$ cat config.mk
export PLATFORM = asap7
export DESIGN_NAME = fix_msg_frame_ctrl_flat
export DESIGN_NICKNAME = d
export VERILOG_FILES = /design/src/rtl/fix_parser_pkg.sv /design/src/rtl/fix_msg_frame_ctrl_if.sv /design/src/rtl/fix_desc_fifo.sv /design/src/rtl/fix_msg_frame_ctrl.sv /design/src/flat_wrapper.sv
export SDC_FILE = /design/constraint.sdc
export NUM_CORES = 1
export LEC_CHECK = 0
export BUFFER_PORTS_ARGS = -buffer_cell BUFx2_ASAP7_75t_R
export CAP_MARGIN = 20
export CORE_MARGIN = 1.5
export CORE_UTILIZATION = 50
export CORNER = BC
export DETAILED_ROUTE_END_ITERATION = 10
export GPL_ROUTABILITY_DRIVEN = 0
export GPL_TIMING_DRIVEN = 0
export PLACE_DENSITY = 0.71
export RECOVER_POWER = 25
export SYNTH_ARGS = -nofsm -noshare
export SYNTH_HDL_FRONTEND = slang
export SYNTH_HIERARCHICAL = 1
export SYNTH_MINIMUM_KEEP_SIZE = 0
export SYNTH_SLANG_ARGS = --single-unit
$ cat constraint.sdc
# times in ps, capacitances in fF
create_clock -name clk -period 710 [get_ports clk]
set_clock_uncertainty 20 [all_clocks]
set_input_delay 71 -clock clk [delete_from_list [all_inputs] [get_ports clk]]
set_output_delay 71 -clock clk [all_outputs]
set_load 2 [all_outputs]
$ cat src/rtl/fix_parser_pkg.sv
// Shared types for the FIX message framer: framer states and the
// per-message descriptor {start, end_addr, len} handed to the parser.
package fix_parser_pkg;

  localparam int CAM_AW = 5;

  typedef enum logic [1:0] {
    IDLE,
    IN_MSG,
    DROP
  } frame_state_e;

  typedef struct packed {
    logic [CAM_AW-1:0] start;
    logic [CAM_AW-1:0] end_addr;
    logic [CAM_AW:0]   len;
  } msg_desc_t;

  // Circular length; a zero difference means the whole CAM.
  function automatic logic [CAM_AW:0] msg_len(
    input logic [CAM_AW-1:0] s,
    input logic [CAM_AW-1:0] e
  );
    logic [CAM_AW-1:0] d;
    d = e - s + CAM_AW'(1);
    return (d == '0) ? {1'b1, {CAM_AW{1'b0}}} : {1'b0, d};
  endfunction

endpackage

$ cat src/rtl/fix_msg_frame_ctrl_if.sv
// Beat-in / CAM-write-out bus of the FIX framer.
// slave: framer side; master: aligner/CAM side.
interface fix_msg_frame_ctrl_if #(
  parameter int DATA_WIDTH = 32,
  parameter int ADDR_WIDTH = 5
);
  logic                  wr_cs_i;
  logic                  wr_en_i;
  logic [DATA_WIDTH-1:0] data_i;
  logic                  start_message_i;
  logic                  end_message_i;
  logic                  cam_write_o;
  logic [ADDR_WIDTH-1:0] cam_write_index_o;
  logic [DATA_WIDTH-1:0] cam_write_data_o;

  modport slave (
    input  wr_cs_i, wr_en_i, data_i,
    input  start_message_i, end_message_i,
    output cam_write_o, cam_write_index_o,
    output cam_write_data_o
  );

  modport master (
    output wr_cs_i, wr_en_i, data_i,
    output start_message_i, end_message_i,
    input  cam_write_o, cam_write_index_o,
    input  cam_write_data_o
  );
endinterface

$ cat src/rtl/fix_desc_fifo.sv
// Sync FWFT FIFO of message descriptors.
// Ports: clk, rst, push_i/din_i, pop_i, head_o, full_o, empty_o.
module fix_desc_fifo
  import fix_parser_pkg::*;
#(
  parameter int DEPTH = 4
) (
  input  logic      clk,
  input  logic      rst,
  input  logic      push_i,
  input  msg_desc_t din_i,
  input  logic      pop_i,
  output msg_desc_t head_o,
  output logic      full_o,
  output logic      empty_o
);
  localparam int PW = $clog2(DEPTH);

  msg_desc_t   mem_q [DEPTH];
  logic [PW:0] wp_q;
  logic [PW:0] rp_q;
  logic        do_push;
  logic        do_pop;

  assign do_push = push_i & ~full_o;
  assign do_pop  = pop_i & ~empty_o;
  assign empty_o = (wp_q == rp_q);
  assign full_o  = (wp_q[PW] != rp_q[PW]) &&
                   (wp_q[PW-1:0] == rp_q[PW-1:0]);
  assign head_o  = mem_q[rp_q[PW-1:0]];

  always_ff @(posedge clk) begin
    if (rst) begin
      wp_q <= '0;
      rp_q <= '0;
    end else begin
      if (do_push) wp_q <= wp_q + (PW+1)'(1);
      if (do_pop)  rp_q <= rp_q + (PW+1)'(1);
    end
  end

  always_ff @(posedge clk) begin
    if (do_push) mem_q[wp_q[PW-1:0]] <= din_i;
  end
endmodule

$ cat src/rtl/fix_msg_frame_ctrl.sv
// Frames FIX beats into messages in a circular CAM, queues descriptors.
// Ports: clk, rst, bus (beats in / CAM write out), desc_*, flags.
module fix_msg_frame_ctrl
  import fix_parser_pkg::*;
#(
  parameter int DATA_WIDTH = 32,
  parameter int ADDR_WIDTH = CAM_AW,
  parameter int DESC_DEPTH = 4
) (
  input  logic                  clk,
  input  logic                  rst,
  fix_msg_frame_ctrl_if.slave   bus,
  output logic                  desc_valid_o,
  output logic [ADDR_WIDTH-1:0] desc_start_addr_o,
  output logic [ADDR_WIDTH-1:0] desc_end_addr_o,
  output logic [ADDR_WIDTH:0]   desc_len_o,
  input  logic                  desc_pop_i,
  output logic                  cam_full_o,
  output logic                  msg_drop_o,
  output logic                  stray_beat_o
);
  localparam logic [ADDR_WIDTH:0] OCC_FULL =
    (ADDR_WIDTH+1)'(1 << ADDR_WIDTH);
  localparam logic [ADDR_WIDTH-1:0] ONE = ADDR_WIDTH'(1);

  frame_state_e state_q, state_d;
  logic [ADDR_WIDTH-1:0] wr_ptr_q, wr_ptr_d;
  logic [ADDR_WIDTH-1:0] rd_ptr_q, rd_ptr_d;
  logic [ADDR_WIDTH-1:0] mstart_q, mstart_d;
  logic [ADDR_WIDTH:0]   plen_q, plen_d;
  logic [ADDR_WIDTH:0]   occ_q, occ_d;
  logic                  we_q, we_d;
  logic [ADDR_WIDTH-1:0] idx_q, idx_d;
  logic [DATA_WIDTH-1:0] dat_q, dat_d;
  logic                  drop_q, drop_d;
  logic                  stray_q, stray_d;

  logic                  beat, sm, em;
  logic                  begin_msg;
  logic [ADDR_WIDTH-1:0] base_ptr;
  logic [ADDR_WIDTH:0]   base_occ;
  logic [ADDR_WIDTH:0]   rel_len;
  logic [ADDR_WIDTH:0]   pop_len;
  logic                  push, pop;
  msg_desc_t             push_desc, head;
  logic                  q_full, q_empty;

  assign beat = bus.wr_cs_i & bus.wr_en_i;
  assign sm   = bus.start_message_i;
  assign em   = bus.end_message_i;
  assign pop  = ~q_empty & desc_pop_i;

  always_comb begin
    state_d   = state_q;
    wr_ptr_d  = wr_ptr_q;
    rd_ptr_d  = rd_ptr_q;
    mstart_d  = mstart_q;
    plen_d    = plen_q;
    we_d      = 1'b0;
    idx_d     = idx_q;
    dat_d     = dat_q;
    drop_d    = 1'b0;
    stray_d   = 1'b0;
    begin_msg = 1'b0;
    base_ptr  = wr_ptr_q;
    base_occ  = occ_q;
    rel_len   = '0;
    push      = 1'b0;
    push_desc = '0;
    if (beat) begin
      unique case (state_q)
        IDLE: begin
          if (sm) begin_msg = 1'b1;
          else    stray_d   = 1'b1;
        end
        IN_MSG: begin
          if (sm) begin
            // Abort open message, restart from its slot.
            drop_d    = 1'b1;
            rel_len   = plen_q;
            base_ptr  = mstart_q;
            base_occ  = occ_q - plen_q;
            begin_msg = 1'b1;
          end else if (occ_q == OCC_FULL || (em && q_full)) begin
            drop_d   = 1'b1;
            rel_len  = plen_q;
            wr_ptr_d = mstart_q;
            plen_d   = '0;
            state_d  = em ? IDLE : DROP;
          end else begin
            we_d     = 1'b1;
            idx_d    = wr_ptr_q;
            dat_d    = bus.data_i;
            wr_ptr_d = wr_ptr_q + ONE;
            plen_d   = plen_q + (ADDR_WIDTH+1)'(1);
            if (em) begin
              push      = 1'b1;
              push_desc = '{mstart_q, wr_ptr_q,
                            msg_len(mstart_q, wr_ptr_q)};
              plen_d    = '0;
              state_d   = IDLE;
            end
          end
        end
        DROP: begin
          if (sm)      begin_msg = 1'b1;
          else if (em) state_d   = IDLE;
        end
        default: state_d = IDLE;
      endcase
      if (begin_msg) begin
        if (base_occ == OCC_FULL || (em && q_full)) begin
          drop_d   = 1'b1;
          wr_ptr_d = base_ptr;
          plen_d   = '0;
          state_d  = em ? IDLE : DROP;
        end else begin
          mstart_d = base_ptr;
          we_d     = 1'b1;
          idx_d    = base_ptr;
          dat_d    = bus.data_i;
          wr_ptr_d = base_ptr + ONE;
          if (em) begin
            push      = 1'b1;
            push_desc = '{base_ptr, base_ptr,
                          (ADDR_WIDTH+1)'(1)};
            plen_d    = '0;
            state_d   = IDLE;
          end else begin
            plen_d  = (ADDR_WIDTH+1)'(1);
            state_d = IN_MSG;
          end
        end
      end
    end
    pop_len = pop ? head.len : '0;
    if (pop) rd_ptr_d = head.end_addr + ONE;
    occ_d = occ_q - rel_len - pop_len
          + (ADDR_WIDTH+1)'(we_d);
  end

  always_ff @(posedge clk) begin
    if (rst) begin
      state_q  <= IDLE;
      wr_ptr_q <= '0;
      rd_ptr_q <= '0;
      mstart_q <= '0;
      plen_q   <= '0;
      occ_q    <= '0;
      we_q     <= 1'b0;
      idx_q    <= '0;
      dat_q    <= '0;
      drop_q   <= 1'b0;
      stray_q  <= 1'b0;
    end else begin
      state_q  <= state_d;
      wr_ptr_q <= wr_ptr_d;
      rd_ptr_q <= rd_ptr_d;
      mstart_q <= mstart_d;
      plen_q   <= plen_d;
      occ_q    <= occ_d;
      we_q     <= we_d;
      idx_q    <= idx_d;
      dat_q    <= dat_d;
      drop_q   <= drop_d;
      stray_q  <= stray_d;
    end
  end

  fix_desc_fifo #(
    .DEPTH (DESC_DEPTH)
  ) u_desc_fifo (
    .clk     (clk),
    .rst     (rst),
    .push_i  (push),
    .din_i   (push_desc),
    .pop_i   (pop),
    .head_o  (head),
    .full_o  (q_full),
    .empty_o (q_empty)
  );

  assign bus.cam_write_o       = we_q;
  assign bus.cam_write_index_o = idx_q;
  assign bus.cam_write_data_o  = dat_q;
  assign desc_valid_o      = ~q_empty;
  assign desc_start_addr_o = q_empty ? '0 : head.start;
  assign desc_end_addr_o   = q_empty ? '0 : head.end_addr;
  assign desc_len_o        = q_empty ? '0 : head.len;
  assign cam_full_o        = (occ_q == OCC_FULL);
  assign msg_drop_o        = drop_q;
  assign stray_beat_o      = stray_q;

  // Oldest live message always begins at the release pointer.
  a_head_at_rd: assert property (@(posedge clk) disable iff (rst)
    desc_valid_o |-> (head.start == rd_ptr_q));
endmodule
$ cat src/flat_wrapper.sv
// flat-port wrapper written by rule: the top's interface ports become plain ports
module fix_msg_frame_ctrl_flat import fix_parser_pkg::*;
#(
  parameter int DATA_WIDTH = 32,
  parameter int ADDR_WIDTH = CAM_AW,
  parameter int DESC_DEPTH = 4
)
  (clk, rst, desc_valid_o, desc_start_addr_o, desc_end_addr_o, desc_len_o, desc_pop_i, cam_full_o, msg_drop_o, stray_beat_o, bus_wr_cs_i, bus_wr_en_i, bus_data_i, bus_start_message_i, bus_end_message_i, bus_cam_write_o, bus_cam_write_index_o, bus_cam_write_data_o);
  fix_msg_frame_ctrl_if #(.DATA_WIDTH(DATA_WIDTH), .ADDR_WIDTH(ADDR_WIDTH)) bus_i ();
  input  logic clk;
  input  logic rst;
  output logic desc_valid_o;
  output logic [ADDR_WIDTH-1:0] desc_start_addr_o;
  output logic [ADDR_WIDTH-1:0] desc_end_addr_o;
  output logic [ADDR_WIDTH:0] desc_len_o;
  input  logic desc_pop_i;
  output logic cam_full_o;
  output logic msg_drop_o;
  output logic stray_beat_o;
  input wire logic [$bits(bus_i.wr_cs_i)-1:0] bus_wr_cs_i;
  input wire logic [$bits(bus_i.wr_en_i)-1:0] bus_wr_en_i;
  input wire logic [$bits(bus_i.data_i)-1:0] bus_data_i;
  input wire logic [$bits(bus_i.start_message_i)-1:0] bus_start_message_i;
  input wire logic [$bits(bus_i.end_message_i)-1:0] bus_end_message_i;
  output wire logic [$bits(bus_i.cam_write_o)-1:0] bus_cam_write_o;
  output wire logic [$bits(bus_i.cam_write_index_o)-1:0] bus_cam_write_index_o;
  output wire logic [$bits(bus_i.cam_write_data_o)-1:0] bus_cam_write_data_o;
  assign bus_i.wr_cs_i = bus_wr_cs_i;
  assign bus_i.wr_en_i = bus_wr_en_i;
  assign bus_i.data_i = bus_data_i;
  assign bus_i.start_message_i = bus_start_message_i;
  assign bus_i.end_message_i = bus_end_message_i;
  assign bus_cam_write_o = bus_i.cam_write_o;
  assign bus_cam_write_index_o = bus_i.cam_write_index_o;
  assign bus_cam_write_data_o = bus_i.cam_write_data_o;
  fix_msg_frame_ctrl #(.DATA_WIDTH(DATA_WIDTH), .ADDR_WIDTH(ADDR_WIDTH), .DESC_DEPTH(DESC_DEPTH)) u_core (.clk(clk), .rst(rst), .bus(bus_i), .desc_valid_o(desc_valid_o), .desc_start_addr_o(desc_start_addr_o), .desc_end_addr_o(desc_end_addr_o), .desc_len_o(desc_len_o), .desc_pop_i(desc_pop_i), .cam_full_o(cam_full_o), .msg_drop_o(msg_drop_o), .stray_beat_o(stray_beat_o));
endmodule
==> results summary, run 1 <==
The count of instances resized after the clock tree is built is 0. The number of input and output port buffers inserted is 96. The total half-perimeter wirelength after legalization and detailed placement is ~1.9 mm. The worst path meets setup with 231 ps of slack.

The fraction of the mapped netlist area in simple logic gates came out at about a quarter. The routed length per placed instance is around 2.3 microns. The global-route usage over all layers came out at about a tenth.

The final count of hold timing violations came out at 0. Once layout is done, the placed cells without fillers occupy 130 sq um. Together, buffers and inverters on the worst path number 3. Summing the areas of all xor and xnor instances in the mapped netlist gives around 5.1% of the synthesized area. For the finished layout, the period the worst path requires is 479 ps. The final critical-path share of the clock period is around 67%. The total inserted antenna cells is 0. After synthesis, the largest family of logic cells by area is compound AO/OA/AOI/OAI gates. The number of distinct library cell variants in the gate-level netlist after synthesis came out at 45. The type of the most critical hold path is in -> reg. For the pin with the worst max-slew slack, the measured transition is 69.4 ps. The area fraction of the dominant cell type after synthesis is 35.1%. The worst setup path is captured at a register. Of all cell types, the one taking the most synthesized area is DFFHQNx1.

The total wire length after detailed routing came out at roughly 2.6 mm. The number of placed I/O pins is 97. The share of the core filled with cells in the final layout came out at 58.2%. The maximum clock frequency came out at 2090 MHz. The arrival time at the worst endpoint came out at 515 ps. Before antenna repair, the detailed router went through 4 iterations.

The detailed router finished its first iteration with 253 violations. The critical path is of the reg -> reg type. The total die area is 325 sq um.

The maximum number of pins on one net before global-route repair came out at 17. The final max-slew violation count is 0. Counting every net in the synthesized netlist gives 951. The post-route netlist has a little under half of its cells at a drive strength greater than 1. The via count of the first global-routing pass came out at 7591. The average size of a mapped cell is 0.125 sq um. The final-report setup violation count is 0. By area the synthesized netlist is led by DFFHQNx1 (35%), OA211x2 (6.3%), OA21x2 (5.8%). The count of clock tree sinks came out at approximately 140. After detailed routing, the number of vias per cell comes to 7.54. The first global-routing pass estimated 4.05 mm of wire. The largest buffer count on any clock path came out at 2. The number of CTS-inserted buffers came out at 17. The area added between synthesis and finish came out at 14.7%.

Setup repair after global routing left no endpoint under its margin. The synthesized netlist devotes 25.1% of its cell area to compound gates. Sequential elements use a little over a third of the synthesized area. In this run the clock root is driven by a BUFx4. The total setup buffers inserted after CTS came out at 0. The power after layout is 1.04 mW. The total power divided by cell area came out at 8030 nW/um^2. The placed instances occupy a cell area of around 120 sq um. The data required time of the critical path is between 700 and 800 ps.

The detail route stage leaves a number of antenna-violating nets equal to 0. After clock tree synthesis, the clock-pin slew on the worst setup and hold paths is 12 ps. The adder-cell area share of the yosys netlist came out at 1.62%. On the critical path the largest part of the delay comes from simple AND/OR/NAND/NOR gates. The worst-case setup slack after placement came out at about 230 ps. The library cell contributing the largest single delay on the critical path is DFFHQNx1. The count of state elements after synthesis came out at roughly 140. The worst max-slew margin expressed relative to the limit came out at 78.3%. Counting every instance in the synthesized netlist gives roughly 900. The maximum single-stage delay on the critical path came out at approximately 56 ps. In this run the static leakage power is 89.8 nW. The CTS tree is built. The maximum fanout encountered on the critical timing path came out at 10. For this run, the post-layout net count is 1066.

The initial core utilization is just over 50%. The region available for standard cell placement spans between 200 and 250 sq um. The flow ran to the end, and the final reports show no timing, DRC or antenna violations. In this run, post-CTS hold repair placed 0 buffers. The via count is 8604. STA classifies the critical path startpoint as a register.

The depth of the CTS H-tree came out at 4. The number of warning messages in the yosys log is 34. Traced cell by cell, the critical path runs through XNOR2x1, AND3x1, AO21x1, AO31x2, BUFx2, AND3x1, FAx1, FAx1, INVx1, AND3x1, FAx1, INVx1, AND4x1, AOI211x1, OR3x1, XNOR2x2, AND2x2. The die height came out at 18.0 microns. The post-synth design cell area came out at ~110 sq um. The DRC violations left came out at 0. The post-synthesis async set-or-reset flop share came out at 0%. The number of violations of the max-capacitance limit is 0. The die is 18.0 microns wide. The most used flip-flop cell after synthesis is DFFHQNx1. The worst-case IR drop observed on VDD is 2540 uV.

The remaining global-route overflow came out at 0. The clock network latency to the later pin of the worst-skew pair came out at 64 ps. The number of rows created at floorplan is between 50 and 60. The aggregate negative setup slack is 0 ps.
[where the power goes]
part	internal, mW	leakage, nW	total, mW	switching [mW]
registers	0.347	22.1	0.373	0.0253
clock network	0.220	5.75	0.354	0.133
logic	0.178	62.0	0.316	0.139
total	0.745	89.8	1.04	0.297
[state kept, by name, summed over array words and instances, names as in the netlist, named ones only]
register / flops
u_core/u_desc_fifo/wp_q: 3
u_core/wr_ptr_q: 5
u_core/u_desc_fifo/mem_q: 64
u_core/bus.cam_write_data_o: 32
u_core/bus.cam_write_o: 1
u_core/stray_beat_o: 1
u_core/msg_drop_o: 1
u_core/u_desc_fifo/rp_q: 3
u_core/state_q: 2
u_core/occ_q: 6
u_core/mstart_q: 5
u_core/plen_q: 6
u_core/bus.cam_write_index_o: 5
[cell usage in the layout, fill, tap and decap left out, drive strengths merged, types with 3 or more instances in the layout]
cell	netlist	final
AND2	37	37
AND3	25	25
AND4	46	46
AND5	3	3
AO21	75	75
AO221	3	3
AO31	4	4
AO32	9	9
AOI21	11	11
AOI211	4	4
AOI22	4	4
AOI221	4	4
BUF	64	184
DFFHQN	136	136
FA	9	9
INV	126	132
NAND2	69	69
NOR2	17	17
NOR3	4	4
OA21	64	64
OA211	61	61
OA31	3	3
OAI21	3	3
OR2	38	38
OR3	13	13
OR4	22	22
OR5	4	4
XNOR2	26	26
XOR2	10	10
[cell usage after synthesis, types with 2 or more instances]
cell	count
DFFHQNx1	136
INVx1	125
NAND2x1	68
OA21x2	64
OA211x2	61
AO21x1	46
BUFx2	46
AND4x1	45
OR2x2	38
AND2x2	37
AO21x2	29
AND3x1	24
XNOR2x2	23
OR4x1	22
NOR2x1	17
AOI21x1	11
OR3x1	10
XOR2x2	10
AO32x1	9
BUFx6f	9
FAx1	9
BUFx3	8
AO31x2	4
AOI211x1	4
AOI221x1	4
AOI22x1	4
NOR3x1	4
OR5x1	4
AND5x1	3
AO221x1	3
OA31x2	3
OAI21x1	3
OR3x2	3
XNOR2x1	3
NAND3x1	2
OA22x2	2
OAI22x1	2
[path summary, 6_finish.rpt]
kind	cells after the start	startpoint	slack (ps)	endpoint
max reg2reg	17	u_core/u_desc_fifo/rp_q[0]	231	u_core/occ_q[5]
max	17	u_core/u_desc_fifo/rp_q[0]	231	u_core/occ_q[5]
min reg2reg	1	u_core/bus.cam_write_index_o[4]	21	u_core/bus.cam_write_index_o[4]
min	2	rst	8	u_core/u_desc_fifo/wp_q[1]
[worst register-to-register path: cells and delay by family, from the launching register on]
kind            cells  stage delay [ps]
compound gates      3               47
xor+xnor            2               52
fa+ha+maj           3               89
buf+inv             3               56
flops               1               56
simple gates        6              150
[layer usage]
layer | routed length (microns) | vias up | part of all wire (%) | global-route usage (%)
M7 | 0 | - | 0 | 0
M1 | - | 3308 | - | -
M6 | 0 | 0 | 0 | 0
M3 | 1160 | 625 | 44 | 17.9
M4 | 314 | 90 | 12 | 2.41
M5 | 84 | 0 | 3.2 | 2.42
M2 | 1070 | 4581 | 41 | 24.9
[per-stage QoR]
stage | hold slack [ps] | instances
after detailed placement | 21.2 | 1109
final | 7.59 | 1141
after floorplan | 19.1 | 903
after CTS | 6.74 | 1141
after global placement | 20.5 | 1109
after global routing | 5.99 | 1141
[cells by family (layout without fill, tap and decap cells)]
| logic type | Yosys count | in the layout |
|---|---|---|
| AO/OA/AOI/OAI | 252 | 252 |
| XOR/XNOR | 36 | 36 |
| adder cells (fa/ha/maj) | 9 | 9 |
| buffers and inverters | 190 | 318 |
| flip-flops | 136 | 136 |
| AND/OR/NAND/NOR | 280 | 280 |
[final cells by class]
class,instances,area [sq um]
plain buffers,64,5.39
clock buffers,24,5.29
clock inverters,8,1.22
fillers,1191,93.2
inverters,126,5.53
multi-input cells,577,62.5
flip-flops and latches,136,39.7
well taps,110,3.21
repair buffers,96,7.00
No activity file was read; power rests on OpenSTA's default activity.
==> run 2, diff against run 1 <==
clock period = 482 ps   (was 710 ps; I/O delays follow)
==> results summary, run 2 (synthesis results as in run 1) <==
The library cell used as clock root buffer is BUFx4. The slack of the worst reg-to-reg path is 18 ps. The via count came out at 8814. The maximum ir drop on the vdd rail is 3750 uV. The remaining global-route overflow is 0. The via count of the first global-routing pass came out at 7665. The routed length per placed instance is 2.27 microns.

The total half-perimeter wirelength after legalization and detailed placement came out at 1.95 mm. Entering global routing, the biggest net connects 17 pins. The final critical path time including I/O delays and setup is 464 ps. The library cells used most frequently in the layout, excluding fill and tap cells, are BUFx2 (173), DFFHQNx1 (135), INVx1 (125). Clock tree synthesis found a total of about 140 sinks. Setup violations remaining at the end of the flow were counted as 0. The total of fill cells in the finished design came out at 1194.

The library cell used most frequently in the layout, excluding fill and tap cells, is BUFx2. The depth of the CTS H-tree came out at 4. The number of placed I/O pins came out at 97. The aggregate negative setup slack came out at 0 ps. The origin of the worst min-delay path is bus_data_i[23]. In this run the horizontal extent of the chip is 18.0 microns. Measured along the y axis, the die boundary spans 18.0 microns. The maximum clock frequency came out at 2160 MHz. The slew at the pin with the worst max-slew slack is 70.4 ps. The run finished with clean final reports. The flip-flop count of the largest register after layout is 64.

For hold timing, the worst endpoint is u_core/bus.cam_write_data_o[23]. The count of cells along the worst hold path came out at 3. The finished layout cell area is 132 sq um. The maximum single-stage delay on the critical path came out at roughly 45 ps. Global routing consumed, over all layers together, 9.79% of the routing resources. The worst setup path is of the reg -> reg kind. The repair_antennas step left the layout with diodes totalling 0. The library cell contributing the largest single delay on the critical path is DFFHQNx1. The global-route wire length before repair came out at 4.08 mm. The maximum fanout encountered on the critical timing path came out at 10. The buffering stage count on the worst path with inverters included came out at 3. The ratio of routed vias to standard cells came out at 7.51. The register cell area after layout is 39.7 sq um. The signal on the critical path passes through XOR2x2, AND3x2, AO21x1, AO31x2, BUFx2, AND3x1, FAx1, FAx1, INVx1, AND3x1, FAx1, INVx1, AND4x1, AOI211x1, OR3x1, XNOR2x2, AND2x2. At the worst endpoint, the arrival time is 500 ps. The number of nets still failing antenna checks after routing came out at 0. The element type at the critical path end is a register. The final max-slew violation count is 0. The final count of hold timing violations is 0. Setup repair after global routing left no endpoint under its margin.

The worst max-slew margin expressed relative to the limit came out at 78.0%. The DRC violations left came out at 0. Clock-pin slew was measured on the worst setup and hold paths at around 12 ps.

The worst hold path belongs to the class in -> reg. After detailed routing, the total wire length is 2.66 mm. The initial utilization of the core area, before any placement, comes to 50.7%.

The number of CTS-inserted buffers is 17. The worst path uses 96.2% of the clock period. The data required time of the critical path is 518 ps. By instance count, the cell type seen most on the critical path is FAx1. The total power divided by cell area is 11700 nW/um^2.

The number of rows created at floorplan came out at 55. The largest buffer count on any clock path came out at 2. The final layout contains 1099 nets. The launch instance of the worst register-to-register path is u_core/u_desc_fifo/wp_q[2]. The number of input and output port buffers inserted is 96. The tool flagged a number of max-cap violations equal to 0. The share of layout cells above drive strength 1 came out at 47.7%. The first-pass detailed-route iteration total is 4. TritonCTS built the clock tree. For the worst-skew pair, the clock arrives at the later sink with an insertion delay of around 64 ps.

The family with the most delay on the worst path is simple AND/OR/NAND/NOR gates. The die covers ~330 sq um. The multi-input combinational cells in the finished layout cover a total of ~62 sq um. For this design the static power due to leakage is 91.9 nW. The critical path startpoint category is a register. The area added between synthesis and finish came out at 16.9%. The area of the core is 223 sq um.

Measured in cells, the most critical reg-to-reg path has a length of 17. The total placed instance area came out at 123 sq um. The endpoint identified for the worst register-to-register timing path is u_core/occ_q[5]. The DRC marker count from the first detailed-route iteration is 246.
[run 2: cell count changes in the layout (fill, tap and decap cells not counted), sizes merged]
cell / change
BUF: +33
[run 2: layout make-up]
class / instances / area share, %
timing repair buffer: 129 / 7.18
tap: 110 / 2.42
inverter: 126 / 4.18
clock buffer: 24 / 4.00
multi-input combinational: 577 / 47.2
buffer: 64 / 4.08
clock inverter: 8 / 0.926
sequential: 136 / 30.0
[run 2: timing repair]
item	CTS	global route
setup buffers	0	6
resized for setup	0	2
hold buffers	13	14
hold endpoints to repair	15	14
endpoints found under the setup margin	0	1
[run 2: power by group]
part | total [mW] | internal (mW) | switching (mW)
Combinational | 0.472 | 0.266 | 0.206
Clock | 0.521 | 0.324 | 0.197
Sequential | 0.549 | 0.512 | 0.0374
[run 2: worst max path at each step]
stage	start	to	slack (ps)	cells past startpoint
2_1_floorplan	u_core/u_desc_fifo/rp_q[0]	u_core/occ_q[5]	30	17
3_3_place_gp	u_core/u_desc_fifo/rp_q[0]	u_core/occ_q[5]	7	17
3_5_place_dp	u_core/u_desc_fifo/rp_q[0]	u_core/occ_q[5]	2	17
4_1_cts	u_core/u_desc_fifo/rp_q[0]	u_core/occ_q[5]	5	17
5_1_grt	u_core/u_desc_fifo/wp_q[2]	u_core/occ_q[5]	5	17
6_report	u_core/u_desc_fifo/wp_q[2]	u_core/occ_q[5]	18	17
[run 2: layer usage]
layer	share of wire, %	GRT usage [%]	up-vias	wire (microns)
M1	-	-	3375	-
M2	41	25.0	4697	1100
M3	44	18.1	664	1180
M4	11	2.35	78	297
M5	3.0	2.41	0	79
M6	0	0	0	0
M7	0	0	-	0
[run 2: stage by stage]
step / instances / hold WS [ps] / util, % / worst slack, ps / power (mW)
3_3_place_gp: 1109 / 20.5 / 55.3 / 7.29 / 1.03
2_1_floorplan: 903 / 19.1 / - / 30.5 / 0.962
5_1_grt: 1174 / 0.196 / 59.3 / 5.27 / 1.58
4_1_cts: 1154 / 0.125 / 58.7 / 4.90 / 1.54
3_5_place_dp: 1109 / 21.2 / 55.3 / 2.24 / 1.03
6_report: 1174 / 1.80 / 59.3 / 18.3 / 1.54
[run 2: worst register-to-register path: cells and delay by family (launching register included)]
kind | cells | stage delay [ps]
AOI/OAI and AO/OA | 3 | 46
xor gates and xnor gates | 2 | 57
adders and majority gates | 3 | 86
buffers and inverters | 3 | 54
DFF | 1 | 45
and+or+nand+nor | 6 | 148
